===== src/rtl/i2s_tx_stereo.sv =====
// Stereo I2S / left-justified transmitter. BCK and LCK are divided down from CLK;
// sample pairs arrive through a one-entry pending buffer and are loaded at frame boundaries.
module i2s_tx_stereo #(
    parameter int DATA_W  = 16,
    parameter int SLOT_W  = 32,
    parameter int BCK_DIV = 8
) (
    input  logic              CLK,
    input  logic              RST_N,
    input  logic              EN,
    input  logic              MODE,
    input  logic [DATA_W-1:0] L_SMP,
    input  logic [DATA_W-1:0] R_SMP,
    input  logic              SMP_VALID,
    output logic              SMP_READY,
    output logic              BCK,
    output logic              LCK,
    output logic              DIN,
    output logic              UNDERRUN
);
    localparam int FRAME = 2 * SLOT_W;
    localparam int BW    = (FRAME > 2) ? $clog2(FRAME) : 1;
    localparam int DW    = (BCK_DIV > 2) ? $clog2(BCK_DIV) : 1;

    localparam logic [DW-1:0] DIV_LAST = DW'(BCK_DIV - 1);
    localparam logic [DW-1:0] DIV_HALF = DW'(BCK_DIV / 2);
    localparam logic [BW-1:0] BIT_LAST = BW'(FRAME - 1);
    localparam logic [BW-1:0] SLOT_LEN = BW'(SLOT_W);

    logic [DW-1:0]     div_cnt, div_nxt;
    logic [BW-1:0]     bit_cnt, bit_nxt;
    logic              en_q;
    logic              pend_full, pend_nxt;
    logic [DATA_W-1:0] pend_l, pend_r;
    logic [DATA_W-1:0] act_l, act_r, act_l_nxt, act_r_nxt;
    logic              mode_q, mode_nxt;
    logic              carry, carry_nxt;
    logic              accept, tick, load;
    logic              bck_nxt, lck_nxt, din_nxt, underrun_nxt;
    logic [BW-1:0]     pos, k;
    logic [DATA_W-1:0] ch, shifted;

    // Handshake: a pair transfers on a CLK edge where SMP_VALID && SMP_READY;
    // SMP_READY is the registered inverse of pend_full, so a full buffer never accepts.
    always_comb begin
        accept = SMP_VALID && SMP_READY;
        tick   = EN && (div_cnt == DIV_LAST);
        load   = (EN && !en_q) || (tick && (bit_cnt == BIT_LAST));

        div_nxt = '0;
        bit_nxt = '0;
        if (EN) begin
            div_nxt = (div_cnt == DIV_LAST) ? '0 : div_cnt + DW'(1);
            bit_nxt = bit_cnt;
            if (tick) begin
                bit_nxt = (bit_cnt == BIT_LAST) ? '0 : bit_cnt + BW'(1);
            end
        end

        pend_nxt = pend_full;
        if (accept) begin
            pend_nxt = 1'b1;
        end else if (load) begin
            pend_nxt = 1'b0;
        end

        act_l_nxt    = act_l;
        act_r_nxt    = act_r;
        mode_nxt     = mode_q;
        carry_nxt    = carry;
        underrun_nxt = 1'b0;
        if (load) begin
            carry_nxt = act_r[0];
            mode_nxt  = MODE;
            if (pend_full) begin
                act_l_nxt = pend_l;
                act_r_nxt = pend_r;
            end else begin
                act_l_nxt    = '0;
                act_r_nxt    = '0;
                underrun_nxt = 1'b1;
            end
        end

        // Philips framing lags the slot by one bit; the shift leaves zeros past DATA_W.
        pos = bit_nxt;
        if (!mode_nxt) begin
            pos = (bit_nxt == '0) ? BIT_LAST : bit_nxt - BW'(1);
        end
        if (pos >= SLOT_LEN) begin
            ch = act_r_nxt;
            k  = pos - SLOT_LEN;
        end else begin
            ch = act_l_nxt;
            k  = pos;
        end
        shifted = ch << k;
        din_nxt = EN && shifted[DATA_W-1];
        if (!mode_nxt && (bit_nxt == '0)) begin
            din_nxt = EN && (DATA_W == SLOT_W) && carry_nxt;
        end

        bck_nxt = EN && (div_nxt >= DIV_HALF);
        lck_nxt = EN && (bit_nxt >= SLOT_LEN);
    end

    always_ff @(posedge CLK or negedge RST_N) begin
        if (!RST_N) begin
            div_cnt   <= '0;
            bit_cnt   <= '0;
            en_q      <= 1'b0;
            pend_full <= 1'b0;
            pend_l    <= '0;
            pend_r    <= '0;
            act_l     <= '0;
            act_r     <= '0;
            mode_q    <= 1'b0;
            carry     <= 1'b0;
            SMP_READY <= 1'b0;
            BCK       <= 1'b0;
            LCK       <= 1'b0;
            DIN       <= 1'b0;
            UNDERRUN  <= 1'b0;
        end else begin
            div_cnt   <= div_nxt;
            bit_cnt   <= bit_nxt;
            en_q      <= EN;
            pend_full <= pend_nxt;
            act_l     <= act_l_nxt;
            act_r     <= act_r_nxt;
            mode_q    <= mode_nxt;
            carry     <= carry_nxt;
            SMP_READY <= !pend_nxt;
            BCK       <= bck_nxt;
            LCK       <= lck_nxt;
            DIN       <= din_nxt;
            UNDERRUN  <= underrun_nxt;
            if (accept) begin
                pend_l <= L_SMP;
                pend_r <= R_SMP;
            end
        end
    end
endmodule


===== config.mk =====
export PLATFORM = ihp-sg13g2
export DESIGN_NAME = i2s_tx_stereo
export DESIGN_NICKNAME = d
export VERILOG_FILES = /design/src/rtl/i2s_tx_stereo.sv
export SDC_FILE = /design/constraint.sdc
export NUM_CORES = 1
export LEC_CHECK = 0
export ABC_AREA = 1
export BUFFER_PORTS_ARGS = -buffer_cell sg13g2_buf_4
export CAP_MARGIN = 15
export CORE_MARGIN = 22
export CORE_UTILIZATION = 52
export CTS_CLUSTER_SIZE = 8
export DETAILED_ROUTE_END_ITERATION = 10
export GPL_TIMING_DRIVEN = 0
export HOLD_SLACK_MARGIN = 0.05
export PLACE_DENSITY = 0.77
export SYNTH_ARGS = -nofsm -noshare
export SYNTH_HDL_FRONTEND = slang
export SYNTH_SLANG_ARGS = --single-unit

===== constraint.sdc =====
create_clock -name CLK -period 2.15 [get_ports CLK]
set_input_delay 0.43 -clock CLK [delete_from_list [all_inputs] [get_ports CLK]]
set_output_delay 0.43 -clock CLK [all_outputs]
set_load 0.01 [all_outputs]

===== ihp-sg13g2_excerpts/config.mk =====
# Excerpt of ihp-sg13g2/config.mk
# The design's config.mk overrides what is set with ?=.
export DONT_USE_CELLS += \
sg13g2_lgcp_1 \
sg13g2_sighold \
sg13g2_slgcp_1 \
sg13g2_dfrbp_2
export CORE_MARGIN ?= 17.5
export PLACE_DENSITY ?= 0.65
export MIN_ROUTING_LAYER    ?= Metal2
export MAX_ROUTING_LAYER    ?= Metal5

===== ihp-sg13g2_excerpts/tech.lef =====
# Excerpt of ihp-sg13g2/lef/sg13g2_tech.lef
LAYER Metal2
  TYPE ROUTING ;
  DIRECTION VERTICAL ;
  PITCH 0.48 ;
  WIDTH 0.20 ;
END Metal2
LAYER Metal3
  TYPE ROUTING ;
  DIRECTION HORIZONTAL ;
  PITCH 0.42 ;
  WIDTH 0.20 ;
END Metal3
LAYER Metal4
  TYPE ROUTING ;
  DIRECTION VERTICAL ;
  PITCH 0.48 ;
  WIDTH 0.20 ;
END Metal4
LAYER Metal5
  TYPE ROUTING ;
  DIRECTION HORIZONTAL ;
  PITCH 0.42 ;
  WIDTH 0.20 ;
END Metal5
# Excerpt of ihp-sg13g2/lef/sg13g2_stdcell.lef
SITE CoreSite
  CLASS CORE ;
  SIZE 0.48 BY 3.78 ;
END CoreSite

===== ihp-sg13g2_excerpts/setRC.tcl =====
# Excerpt of ihp-sg13g2/setRC.tcl
# Resistance in kohm and capacitance in pF, per um of wire. Final timing uses extracted values instead.
set_layer_rc -layer Metal2 -resistance 2.53519E-03 -capacitance 1.69121E-04
set_layer_rc -layer Metal3 -resistance 1.54329E-03 -capacitance 1.82832E-04
set_layer_rc -layer Metal4 -resistance 6.31424E-04 -capacitance 1.66454E-04
set_layer_rc -layer Metal5 -resistance 6.84051E-04 -capacitance 8.57431E-05
set_wire_rc -signal -resistance 2.07259E-03 -capacitance 1.73072E-04
set_wire_rc -clock -resistance 2.48603E-03 -capacitance 1.44812E-04

===== ihp-sg13g2_excerpts/cells.lib =====
/* Excerpt of the cell library that the flow read, with its values unchanged. It holds, for a
   selection of cell families, the type with the most total area after synthesis of run 1. Some
   cells of the worst setup path after synthesis of run 1 are included. Delay tables are given for
   some arcs of that path. The other tables are samples, cut to their first index points. Everything
   else is left out. */
/* ihp-sg13g2/lib/sg13g2_stdcell_typ_1p20V_25C.lib */
library (sg13g2_stdcell_typ_1p20V_25C) {
  delay_model : table_lookup;
  capacitive_load_unit (1,pf);
  leakage_power_unit : "1pW";
  time_unit : "1ns";
  voltage_unit : "1V";
  nom_temperature : 25;
  nom_voltage : 1.2;
  operating_conditions (sg13g2_stdcell_typ_1p20V_25C) {
    process : 1;
    temperature : 25;
    voltage : 1.2;
  }
  power_lut_template (POWER_7x7ds1) {
    variable_1 : input_transition_time;
    variable_2 : total_output_net_capacitance;
  }
  lu_table_template (TIMING_DELAY_7x7ds1) {
    variable_1 : input_net_transition;
    variable_2 : total_output_net_capacitance;
  }
  power_lut_template (passive_POWER_7x1ds1) {
    variable_1 : input_transition_time;
  }
  cell (sg13g2_buf_8) {
    area : 23.5872;
    pin (X) {
      direction : "output";
      function : "A";
      max_capacitance : 2.4;
      timing () {
        related_pin : "A";
        timing_sense : positive_unate;
        timing_type : combinational;
        cell_rise (TIMING_DELAY_7x7ds1) {
          index_1 ("0.0186, 0.0966, 0.174, 0.3294, 0.6408, 1.263, 2.5074");
          index_2 ("0.001, 0.1872, 0.312, 0.5184, 0.864, 1.44, 2.4");
          values ( \
            "0.0558704, 0.128711, 0.172578, 0.244419, 0.365035, 0.565099, 0.898737", \
            "0.0936785, 0.167695, 0.211413, 0.283443, 0.403843, 0.604508, 0.938082", \
            "0.118276, 0.194256, 0.23788, 0.309986, 0.430223, 0.630608, 0.964049", \
            "0.153844, 0.234287, 0.277558, 0.348997, 0.468887, 0.668695, 1.00243", \
            "0.202884, 0.292883, 0.335451, 0.406911, 0.526009, 0.725633, 1.05896", \
            "0.269509, 0.377137, 0.419155, 0.489546, 0.608051, 0.806617, 1.13888", \
            "0.359444, 0.487487, 0.536873, 0.606497, 0.725066, 0.923544, 1.25452" \
          );
        }
      }
    }
    pin (A) {
      direction : "input";
      capacitance : 0.00856578;
    }
  }
  cell (sg13g2_dfrbpq_1) {
    area : 48.9888;
    cell_leakage_power : 510.516;
    pin (Q) {
      direction : "output";
      function : "IQ";
      max_capacitance : 0.3;
    }
    pin (CLK) {
      direction : "input";
      capacitance : 0.00276968;
      internal_power () {
        rise_power (passive_POWER_7x1ds1) {
          index_1 ("0.0186, 0.0966");
          values ( \
            "0.0110468, 0.0106605" \
          );
        }
      }
    }
    pin (D) {
      direction : "input";
      capacitance : 0.00141962;
    }
    pin (RESET_B) {
      direction : "input";
      capacitance : 0.00508666;
    }
    ff (IQ,IQN) {
      clear : "RESET_B'";
      clocked_on : "CLK";
      next_state : "D";
    }
  }
  cell (sg13g2_mux2_1) {
    area : 18.144;
    cell_leakage_power : 246.339;
    pin (X) {
      direction : "output";
      function : "(!S*A0)+(S*A1)";
      max_capacitance : 0.3;
    }
    pin (A0) {
      direction : "input";
      capacitance : 0.00278055;
    }
    pin (A1) {
      direction : "input";
      capacitance : 0.00288461;
    }
    pin (S) {
      direction : "input";
      capacitance : 0.00505031;
    }
  }
  cell (sg13g2_nand3_1) {
    area : 9.072;
    cell_leakage_power : 87.1848;
    pin (Y) {
      direction : "output";
      function : "!(A*B*C)";
      max_capacitance : 0.3;
      timing () {
        related_pin : "A";
        timing_sense : negative_unate;
        timing_type : combinational;
        cell_rise (TIMING_DELAY_7x7ds1) {
          index_1 ("0.0186, 0.0966, 0.174, 0.3294, 0.6408, 1.263, 2.5074");
          index_2 ("0.001, 0.0234, 0.039, 0.0648, 0.108, 0.18, 0.3");
          values ( \
            "0.0256186, 0.0893872, 0.132626, 0.204086, 0.323584, 0.523091, 0.854981", \
            "0.0492942, 0.132368, 0.176997, 0.248766, 0.368561, 0.568178, 0.900278", \
            "0.0610425, 0.166523, 0.216295, 0.290763, 0.410918, 0.610094, 0.942383", \
            "0.0764684, 0.219743, 0.282208, 0.3685, 0.496372, 0.6983, 1.03041", \
            "0.093772, 0.296743, 0.380926, 0.493789, 0.64748, 0.868578, 1.20932", \
            "0.109851, 0.394886, 0.516224, 0.669968, 0.874703, 1.14801, 1.53438", \
            "0.116703, 0.512206, 0.685813, 0.909425, 1.19502, 1.56868, 2.06045" \
          );
        }
      }
      internal_power () {
        related_pin : "C";
        rise_power (POWER_7x7ds1) {
          index_1 ("0.0186, 0.0966");
          index_2 ("0.001, 0.0234");
          values ( \
            "0.00232837, 0.00234017", \
            "0.00211818, 0.00223454" \
          );
        }
      }
    }
    pin (A) {
      direction : "input";
      capacitance : 0.00287977;
    }
    pin (B) {
      direction : "input";
      capacitance : 0.00300949;
    }
    pin (C) {
      direction : "input";
      capacitance : 0.00297917;
    }
  }
  cell (sg13g2_nor3_2) {
    area : 16.3296;
    pin (Y) {
      direction : "output";
      function : "!(A+B+C)";
      max_capacitance : 0.6;
      timing () {
        related_pin : "C";
        timing_sense : negative_unate;
        timing_type : combinational;
        cell_rise (TIMING_DELAY_7x7ds1) {
          index_1 ("0.0186, 0.0966, 0.174, 0.3294, 0.6408, 1.263, 2.5074");
          index_2 ("0.001, 0.0468, 0.078, 0.1296, 0.216, 0.36, 0.6");
          values ( \
            "0.0462979, 0.253526, 0.390759, 0.617562, 0.997037, 1.62928, 2.68308", \
            "0.0695274, 0.282839, 0.420789, 0.648393, 1.02916, 1.66096, 2.71514", \
            "0.0837911, 0.313448, 0.451341, 0.678827, 1.05892, 1.69223, 2.74592", \
            "0.103388, 0.372808, 0.514885, 0.74282, 1.1224, 1.75539, 2.80949", \
            "0.131708, 0.469908, 0.631673, 0.872589, 1.25616, 1.88833, 2.94145", \
            "0.171893, 0.606864, 0.806901, 1.08925, 1.50625, 2.1514, 3.20189", \
            "0.229713, 0.794729, 1.05377, 1.40776, 1.91268, 2.63493, 3.73142" \
          );
        }
      }
    }
    pin (A) {
      direction : "input";
      capacitance : 0.00575969;
    }
    pin (B) {
      direction : "input";
      capacitance : 0.0057518;
    }
    pin (C) {
      direction : "input";
      capacitance : 0.00557185;
    }
  }
}

The excerpt's cells in the synthesized netlist of run 1
Cells by type: dfrbpq_1 (count 79, area 3870.1 um^2); nand3_1 (count 70, area 635.0 um^2); mux2_1 (count 32, area 580.6 um^2); buf_8 (count 3, area 70.8 um^2); nor3_2 (count 3, area 49.0 um^2); other types (19) (count 186, area 1431.6 um^2); total (count 373, area 6637.1 um^2).

Cell delays on the worst setup path before layout of run 1
No wires, ideal clock.

Path type: input port to flip-flop. Input arrival: 0.4300 ns.

Arc by arc: inv_4 (pins A to Y, transitions rise to fall, input transition 0.0000 ns, load 0.0209 pF, arc delay 0.0230 ns); nor3_2 (pins A to Y, transitions fall to rise, input transition 0.0190 ns, load 0.0089 pF, arc delay 0.1052 ns); nand3_1 (pins A to Y, transitions rise to fall, input transition 0.0967 ns, load 0.0111 pF, arc delay 0.1358 ns); nor3_2 (pins C to Y, transitions fall to rise, input transition 0.1226 ns, load 0.0139 pF, arc delay 0.1357 ns); nand3_1 (pins A to Y, transitions rise to fall, input transition 0.1345 ns, load 0.0141 pF, arc delay 0.1691 ns); nand2_2 (pins A to Y, transitions fall to rise, input transition 0.1511 ns, load 0.0087 pF, arc delay 0.0634 ns); buf_8 (pins A to X, transitions rise to rise, input transition 0.0515 ns, load 0.0240 pF, arc delay 0.0809 ns); nand2b_2 (pins B to Y, transitions rise to fall, input transition 0.0270 ns, load 0.0055 pF, arc delay 0.0399 ns); nand2_2 (pins A to Y, transitions fall to rise, input transition 0.0327 ns, load 0.0109 pF, arc delay 0.0391 ns); nand3_1 (pins A to Y, transitions rise to fall, input transition 0.0465 ns, load 0.0191 pF, arc delay 0.1664 ns); nand2_2 (pins A to Y, transitions fall to rise, input transition 0.1785 ns, load 0.0232 pF, arc delay 0.1046 ns); buf_8 (pins A to X, transitions rise to rise, input transition 0.0845 ns, load 0.0329 pF, arc delay 0.1004 ns); nand2_2 (pins A to Y, transitions rise to fall, input transition 0.0326 ns, load 0.0031 pF, arc delay 0.0363 ns); o21ai_1 (pins B1 to Y, transitions fall to rise, input transition 0.0326 ns, load 0.0031 pF, arc delay 0.0382 ns); nand3_1 (pins B to Y, transitions rise to fall, input transition 0.0690 ns, load 0.0028 pF, arc delay 0.0817 ns); nand3_1 (pins A to Y, transitions fall to rise, input transition 0.0632 ns, load 0.0031 pF, arc delay 0.0462 ns); nand3_1 (pins B to Y, transitions rise to fall, input transition 0.0419 ns, load 0.0028 pF, arc delay 0.0724 ns); nand2_1 (pins A to Y, transitions fall to rise, input transition 0.0556 ns, load 0.0029 pF, arc delay 0.0391 ns); nand2_1 (pins A to Y, transitions rise to fall, input transition 0.0299 ns, load 0.0031 pF, arc delay 0.0424 ns); nor2_1 (pins A to Y, transitions fall to rise, input transition 0.0337 ns, load 0.0014 pF, arc delay 0.0490 ns).

Data arrival time: 1.9988 ns. Data required time: 2.0304 ns. Setup slack: 0.0315 ns.

==> results.yml, run 1 <==
finish:
  area_growth_pct: 24.4
  nFillCells: 611
  seqCellArea_um2: 3870
  final_cell_area_um2: 8250
  diodes: 0
  layout.nets: 539
  layout_common_cells: "dfrbpq_1 (77), nand3_1 (70), buf_1 (67)"
  final_common_cell: "dfrbpq_1"
  drive_gt1_frac: 0.194
  multi_input_area_um2: 2330
timing:
  maxSlewViolCount: 0
  clock_skew_ns: 0.00522
  tightest_slew_ns: 0.302
  hold_viol: 0
  fin_crit_sh: 0.981
  drv_fanout: 1
  rsz0062_at_grt: "yes"
  relSlewSlack: 0.879
  tns_ns: 0
  min_period_ns: 2.11
  fmax_mhz: 474
  setup_viol: 0
floorplan:
  num_rows: 29
  core_area_um2: 12400
  io_pins: 42
  die-area_um2: 24600
  die_y_um: 157
  initial_core_util: 0.537
  tap_cells: 0
  die_width_um: 157
synth:
  yosys_most_used_dff: "dfrbpq_1"
  synth_seq_cells: 79
  syn_area_um2: 6640
  avgSynthCellArea_um2: 17.8
  synth.distinct_cells: 24
  synth_fp_nets: 410
  syn-instance-count: 373
  ys_seq_area_frac: 0.583
  ys.warnings.count: 1
setup_path:
  path_max_fanout: 7
  path_class: "in -> reg"
  cp.required_ns: 2.36
  cp-end-kind: "flop"
  worst_setup_path_start_kind: "input pin"
  critPathArrivalTime_ns: 2.32
drt:
  drtAntennaViolNets: 0
  metal2Wirelength_um: 6830
  wl_metal3_um: 5470
  vias_per_cell: 5.95
  wl_per_cell_um: 25.3
  drt_first_pass_iters: 5
  drtIter0Drc: 213
  dr_wl_metal4_um: 378
  routed_wirelength_um: 12700
  drc_errors: 0
  vias: 2983
clock_network:
  clk_path_buf_depth: 2
  cts_buffers: 17
  path_clk_slew_ns: 0.03
  cts-root-buf: "buf_4"
  numClockSinks: 79
  clock_latency_ns: 0.33
  htree_levels: 4
  tritoncts: "built"
hold_path:
  min_path_type: "in -> reg"
placed_design:
  post_dp_cell_area_um2: 7440
  place.gp.congestion: 0.501
  dpl.hpwl_um: 9320
  io_buffers: 41
global_routing:
  antenna_found_initial: 0
  grt_pass1_wl_um: 19800
  overflow: 0
  grt_pass1_vias: 3110
  grt_usage: 0.0733
  grt_max_degree: 17
pwr:
  power_density_nw_per_um2: 524
  p_leak_nw: 311
  ir_drop_mv: 8.10
run_status:
  outcome: "complete, but fails checks"
  violations: "max-fanout violations"
flow_run:
  maxCapViolCount: 0
-- kinds of logic (layout without fill, tap and decap cells) --
family,after synthesis,in the layout,synth area share
simple gates,152,152,0.198
buf+inv,68,196,0.0692
mux,32,32,0.0875
flops,79,79,0.583
compound gates,38,38,0.0530
xor+xnor,4,4,0.00875
-- where the power goes --
group	internal [mW]	switching, mW
Sequential	2.54	0.112
Combinational	0.383	0.371
Clock	0.561	0.363
Total	3.48	0.846
-- cell usage after synthesis, drive strengths merged (3+ instances only) --
cell / n / area, um2
nand2: 52 / 396
mux2: 32 / 581
buf: 16 / 169
nor2: 9 / 65.3
nand2b: 8 / 78.0
nor3: 6 / 76.2
inv: 52 / 290
o21ai: 33 / 299
a21oi: 3 / 27.2
nand3: 70 / 635
dfrbpq: 79 / 3870
nor2b: 3 / 27.2
-- per-layer routing --
metal,share of wire,global-route usage,vias to the layer above
Metal3,0.43,0.115,78
Metal1,-,-,1551
Metal5,0,0,-
Metal4,0.030,0,0
Metal2,0.54,0.188,1354
-- flip-flops by register name (all words and copies together), names as in the netlist, 2 cells and up --
signal	flops
pend_r	16
div_cnt	2
pend_l	16
act_l	16
act_r	16
bit_cnt	5
-- path summary, 6_finish.rpt --
path	end	from	depth (start not counted)	slack [ns]
max in group asynchronous	pend_r[9]	RST_N	4	1.07
worst max-delay path	DIN	EN	23	0.04
worst max register to register	DIN	div_cnt[1]	22	0.04
worst min register to register	act_l[3]	act_l[3]	2	0.30
min in group asynchronous	pend_r[6]	RST_N	2	0.41
worst min-delay path	en_q	EN	1	0.22
-- cell type report --
class | instances | share of cell area
clock buffers | 17 | 0.0475
flip-flops and latches | 79 | 0.469
plain buffers | 16 | 0.0204
repair buffers | 110 | 0.144
clock inverters | 1 | 0.000659
inverters | 52 | 0.0356
multi-input cells | 226 | 0.283
-- worst max-delay path, stage by stage --
cell	delay (ns)
buf_4	0.09
inv_4	0.05
nor3_2	0.10
nand3_1	0.12
buf_1	0.09
buf_1	0.06
buf_1	0.06
buf_1	0.06
buf_1	0.06
buf_1	0.07
inv_1	0.06
nor2_1	0.04
nor3_1	0.24
nor3_2	0.11
buf_1	0.09
nand4_1	0.06
buf_4	0.12
nand3_1	0.09
nand3_1	0.06
nand3_1	0.09
nand2_1	0.05
nand2_1	0.05
nor2_1	0.06
-- timing repair --
item / in CTS / in global routing
setup buffers: 14 / 28
pin swaps: 9 / 15
gates resized for setup: 13 / 14
gates cloned: 0 / 0
setup endpoints to repair: 1 / 1
hold buffers: 0 / 0
-- per-stage QoR --
step | utilization | hold slack [ns] | std cells | setup slack, ns | power, mW
floorplan | - | 0.258 | 373 | 0.0315 | 3.12
global placement | 0.585 | 0.270 | 414 | -0.397 | 3.31
detailed placement | 0.602 | 0.277 | 443 | -0.617 | 3.37
CTS | 0.645 | 0.200 | 475 | 0.00618 | 4.31
global route | 0.667 | 0.174 | 501 | -0.136 | 4.51
finish | 0.667 | 0.215 | 501 | 0.0401 | 4.33
Note: power is estimated with default switching activity, not from simulation.
==> inputs of run 2 (changes only) <==
--- a/config.mk
+++ b/config.mk
@@ -10,6 +10,7 @@
 export CAP_MARGIN = 15
 export CORE_MARGIN = 22
 export CORE_UTILIZATION = 52
+export CTS_BUF_LIST = sg13g2_buf_16
 export CTS_CLUSTER_SIZE = 8
 export DETAILED_ROUTE_END_ITERATION = 10
 export GPL_TIMING_DRIVEN = 0
==> run 2 against run 1 <==
  * Critical path depth is 3 lower
  * Hold slack gained 0.085 ns
  * Global-route usage up 0.23 points
  * Count of clock-buffer cells in the layout did not move
  * Clock power increased by 73%
  * The flow still finishes with violations (max-fanout violations)
  * Non-clock buffer count down 8
  * Sequential share of layout area decreased by 1.9 points
==> results.yml, run 2 (synthesized netlist as in run 1, its figures left out) <==
drt:
  wl_per_cell_um: 25.7
  drtAntennaViolNets: 0
  metal2Wirelength_um: 6750
  dr_wl_metal4_um: 460
  drtIter0Drc: 219
  wl_metal3_um: 5460
  vias: 2954
  routed_wirelength_um: 12700
  drc_errors: 0
  vias_per_cell: 5.99
  drt_first_pass_iters: 5
clock_network:
  path_clk_slew_ns: 0.02
  cts_buffers: 17
  clock_latency_ns: 0.22
  clk_path_buf_depth: 2
  tritoncts: "built"
  numClockSinks: 79
  cts_hold_buf: 0
  cts-root-buf: "buf_16"
  htree_levels: 4
timing:
  relSlewSlack: 0.881
  tightest_slew_ns: 0.299
  min_period_ns: 2.12
  maxSlewViolCount: 0
  setup_viol: 0
  fin_ws_ns: 0.0298
  fin_crit_sh: 0.986
  fmax_mhz: 472
  clock_skew_ns: 0.00959
  whs_ns: 0.300
  drv_fanout: 1
  hold_viol: 0
  rsz0062_at_grt: "yes"
pwr:
  power_density_nw_per_um2: 582
  ir_drop_mv: 8.57
  p_leak_nw: 306
floorplan:
  die_width_um: 157
  io_pins: 42
  core_area_um2: 12400
  initial_core_util: 0.537
  die-area_um2: 24600
  num_rows: 29
  die_y_um: 157
  tap_cells: 0
setup_path:
  cpMostUsedCell: "nand3_1"
  slowest_stage: "nand3_1"
  cp_top_family: "simple AND/OR/NAND/NOR gates"
  worst_setup_path_start_kind: "input pin"
  cp.required_ns: 2.24
  path_buf_inv: 5
  crit_chain: "buf_16 > inv_8 > nor3_2 > nand3_1 > nor3_2 > nand3_1 > buf_1 > nand3_1 > nand3_1 > nand2_2 > nand2_2 > buf_8 > buf_8 > o21ai_1 > nand3_1 > nand3_1 > nand3_1 > nand2_1 > nand2_1 > nor2_1"
  path_class: "in -> reg"
  path_max_fanout: 8
  slowest_delay_ns: 0.17
  cp-end-kind: "flop"
  critPathArrivalTime_ns: 2.21
finish:
  nFillCells: 557
  multi_input_area_um2: 2340
  final_common_cell: "dfrbpq_1"
  diodes: 0
  seqCellArea_um2: 3870
  area_growth_pct: 29.7
  drive_gt1_frac: 0.195
  layout_common_cells: "dfrbpq_1 (77), nand3_1 (70), buf_1 (59)"
  layout.nets: 531
hold_path:
  min_path_type: "reg -> reg"
placed_design:
  place.gp.congestion: 0.501
  io_buffers: 41
  dpl.hpwl_um: 9320
  dp_slack_ns: -0.617
global_routing:
  grt_pass1_wl_um: 20300
  grt_pass1_vias: 3134
  grt_max_degree: 17
  overflow: 0
  grt_usage: 0.0757
  antenna_found_initial: 0
run_status:
  violations: "max-fanout violations"
  outcome: "complete, but fails checks"
flow_run:
  maxCapViolCount: 0
## run 2: final cells by class
type,instances,share of cell area
repair buffers,102,0.134
clock inverters,1,0.000632
clock buffers,17,0.0895
multi-input cells,226,0.271
inverters,52,0.0346
plain buffers,16,0.0198
flip-flops and latches,79,0.450
## run 2: routing by layer
layer / vias up / part of all wire / GRT usage
Metal1: 1539 / - / -
Metal4: 3 / 0.036 / 0.000761
Metal3: 81 / 0.43 / 0.114
Metal5: - / 0.0016 / 0
Metal2: 1331 / 0.53 / 0.199
## run 2: what timing repair did
action	CTS	global route
setup buffers	26	8
pin swaps	19	18
gates resized for setup	24	7
endpoints found under the setup margin	1	1
## run 2: metrics by stage
step	std cells	cell area, um2	utilization	TNS [ns]	power [mW]
5_1_grt	493	8610	0.696	-0.118	5.19
3_3_place_gp	414	7230	0.585	-0.397	3.31
2_1_floorplan	373	6640	-	0	3.12
4_1_cts	486	8520	0.689	0	5.01
6_report	493	8610	0.696	0	5.01
3_5_place_dp	443	7440	0.602	-2.26	3.37
## run 2: tightest hold or removal path: stages (launching register included)
cell	delay (ns)
dfrbpq_1	0.16
nand2_1	0.04
nand2_1	0.06
## run 2: power by group
group | switching (mW) | total, mW | internal (mW)
registers | 0.115 | 2.66 | 2.54
clock network | 0.462 | 1.60 | 1.14
logic | 0.371 | 0.753 | 0.382
total | 0.948 | 5.01 | 4.06
## run 2: final timing paths
kind                       startpoint        end  slack (ns)  cells past startpoint
max                                EN        DIN        0.03                     20
min                          act_l[3]   act_l[3]        0.30                      2
max reg2reg                div_cnt[0]        DIN        0.07                     19
min reg2reg                  act_l[3]   act_l[3]        0.30                      2
max in group asynchronous       RST_N   act_r[8]        0.98                      4
min in group asynchronous       RST_N  pend_r[6]        0.53                      2
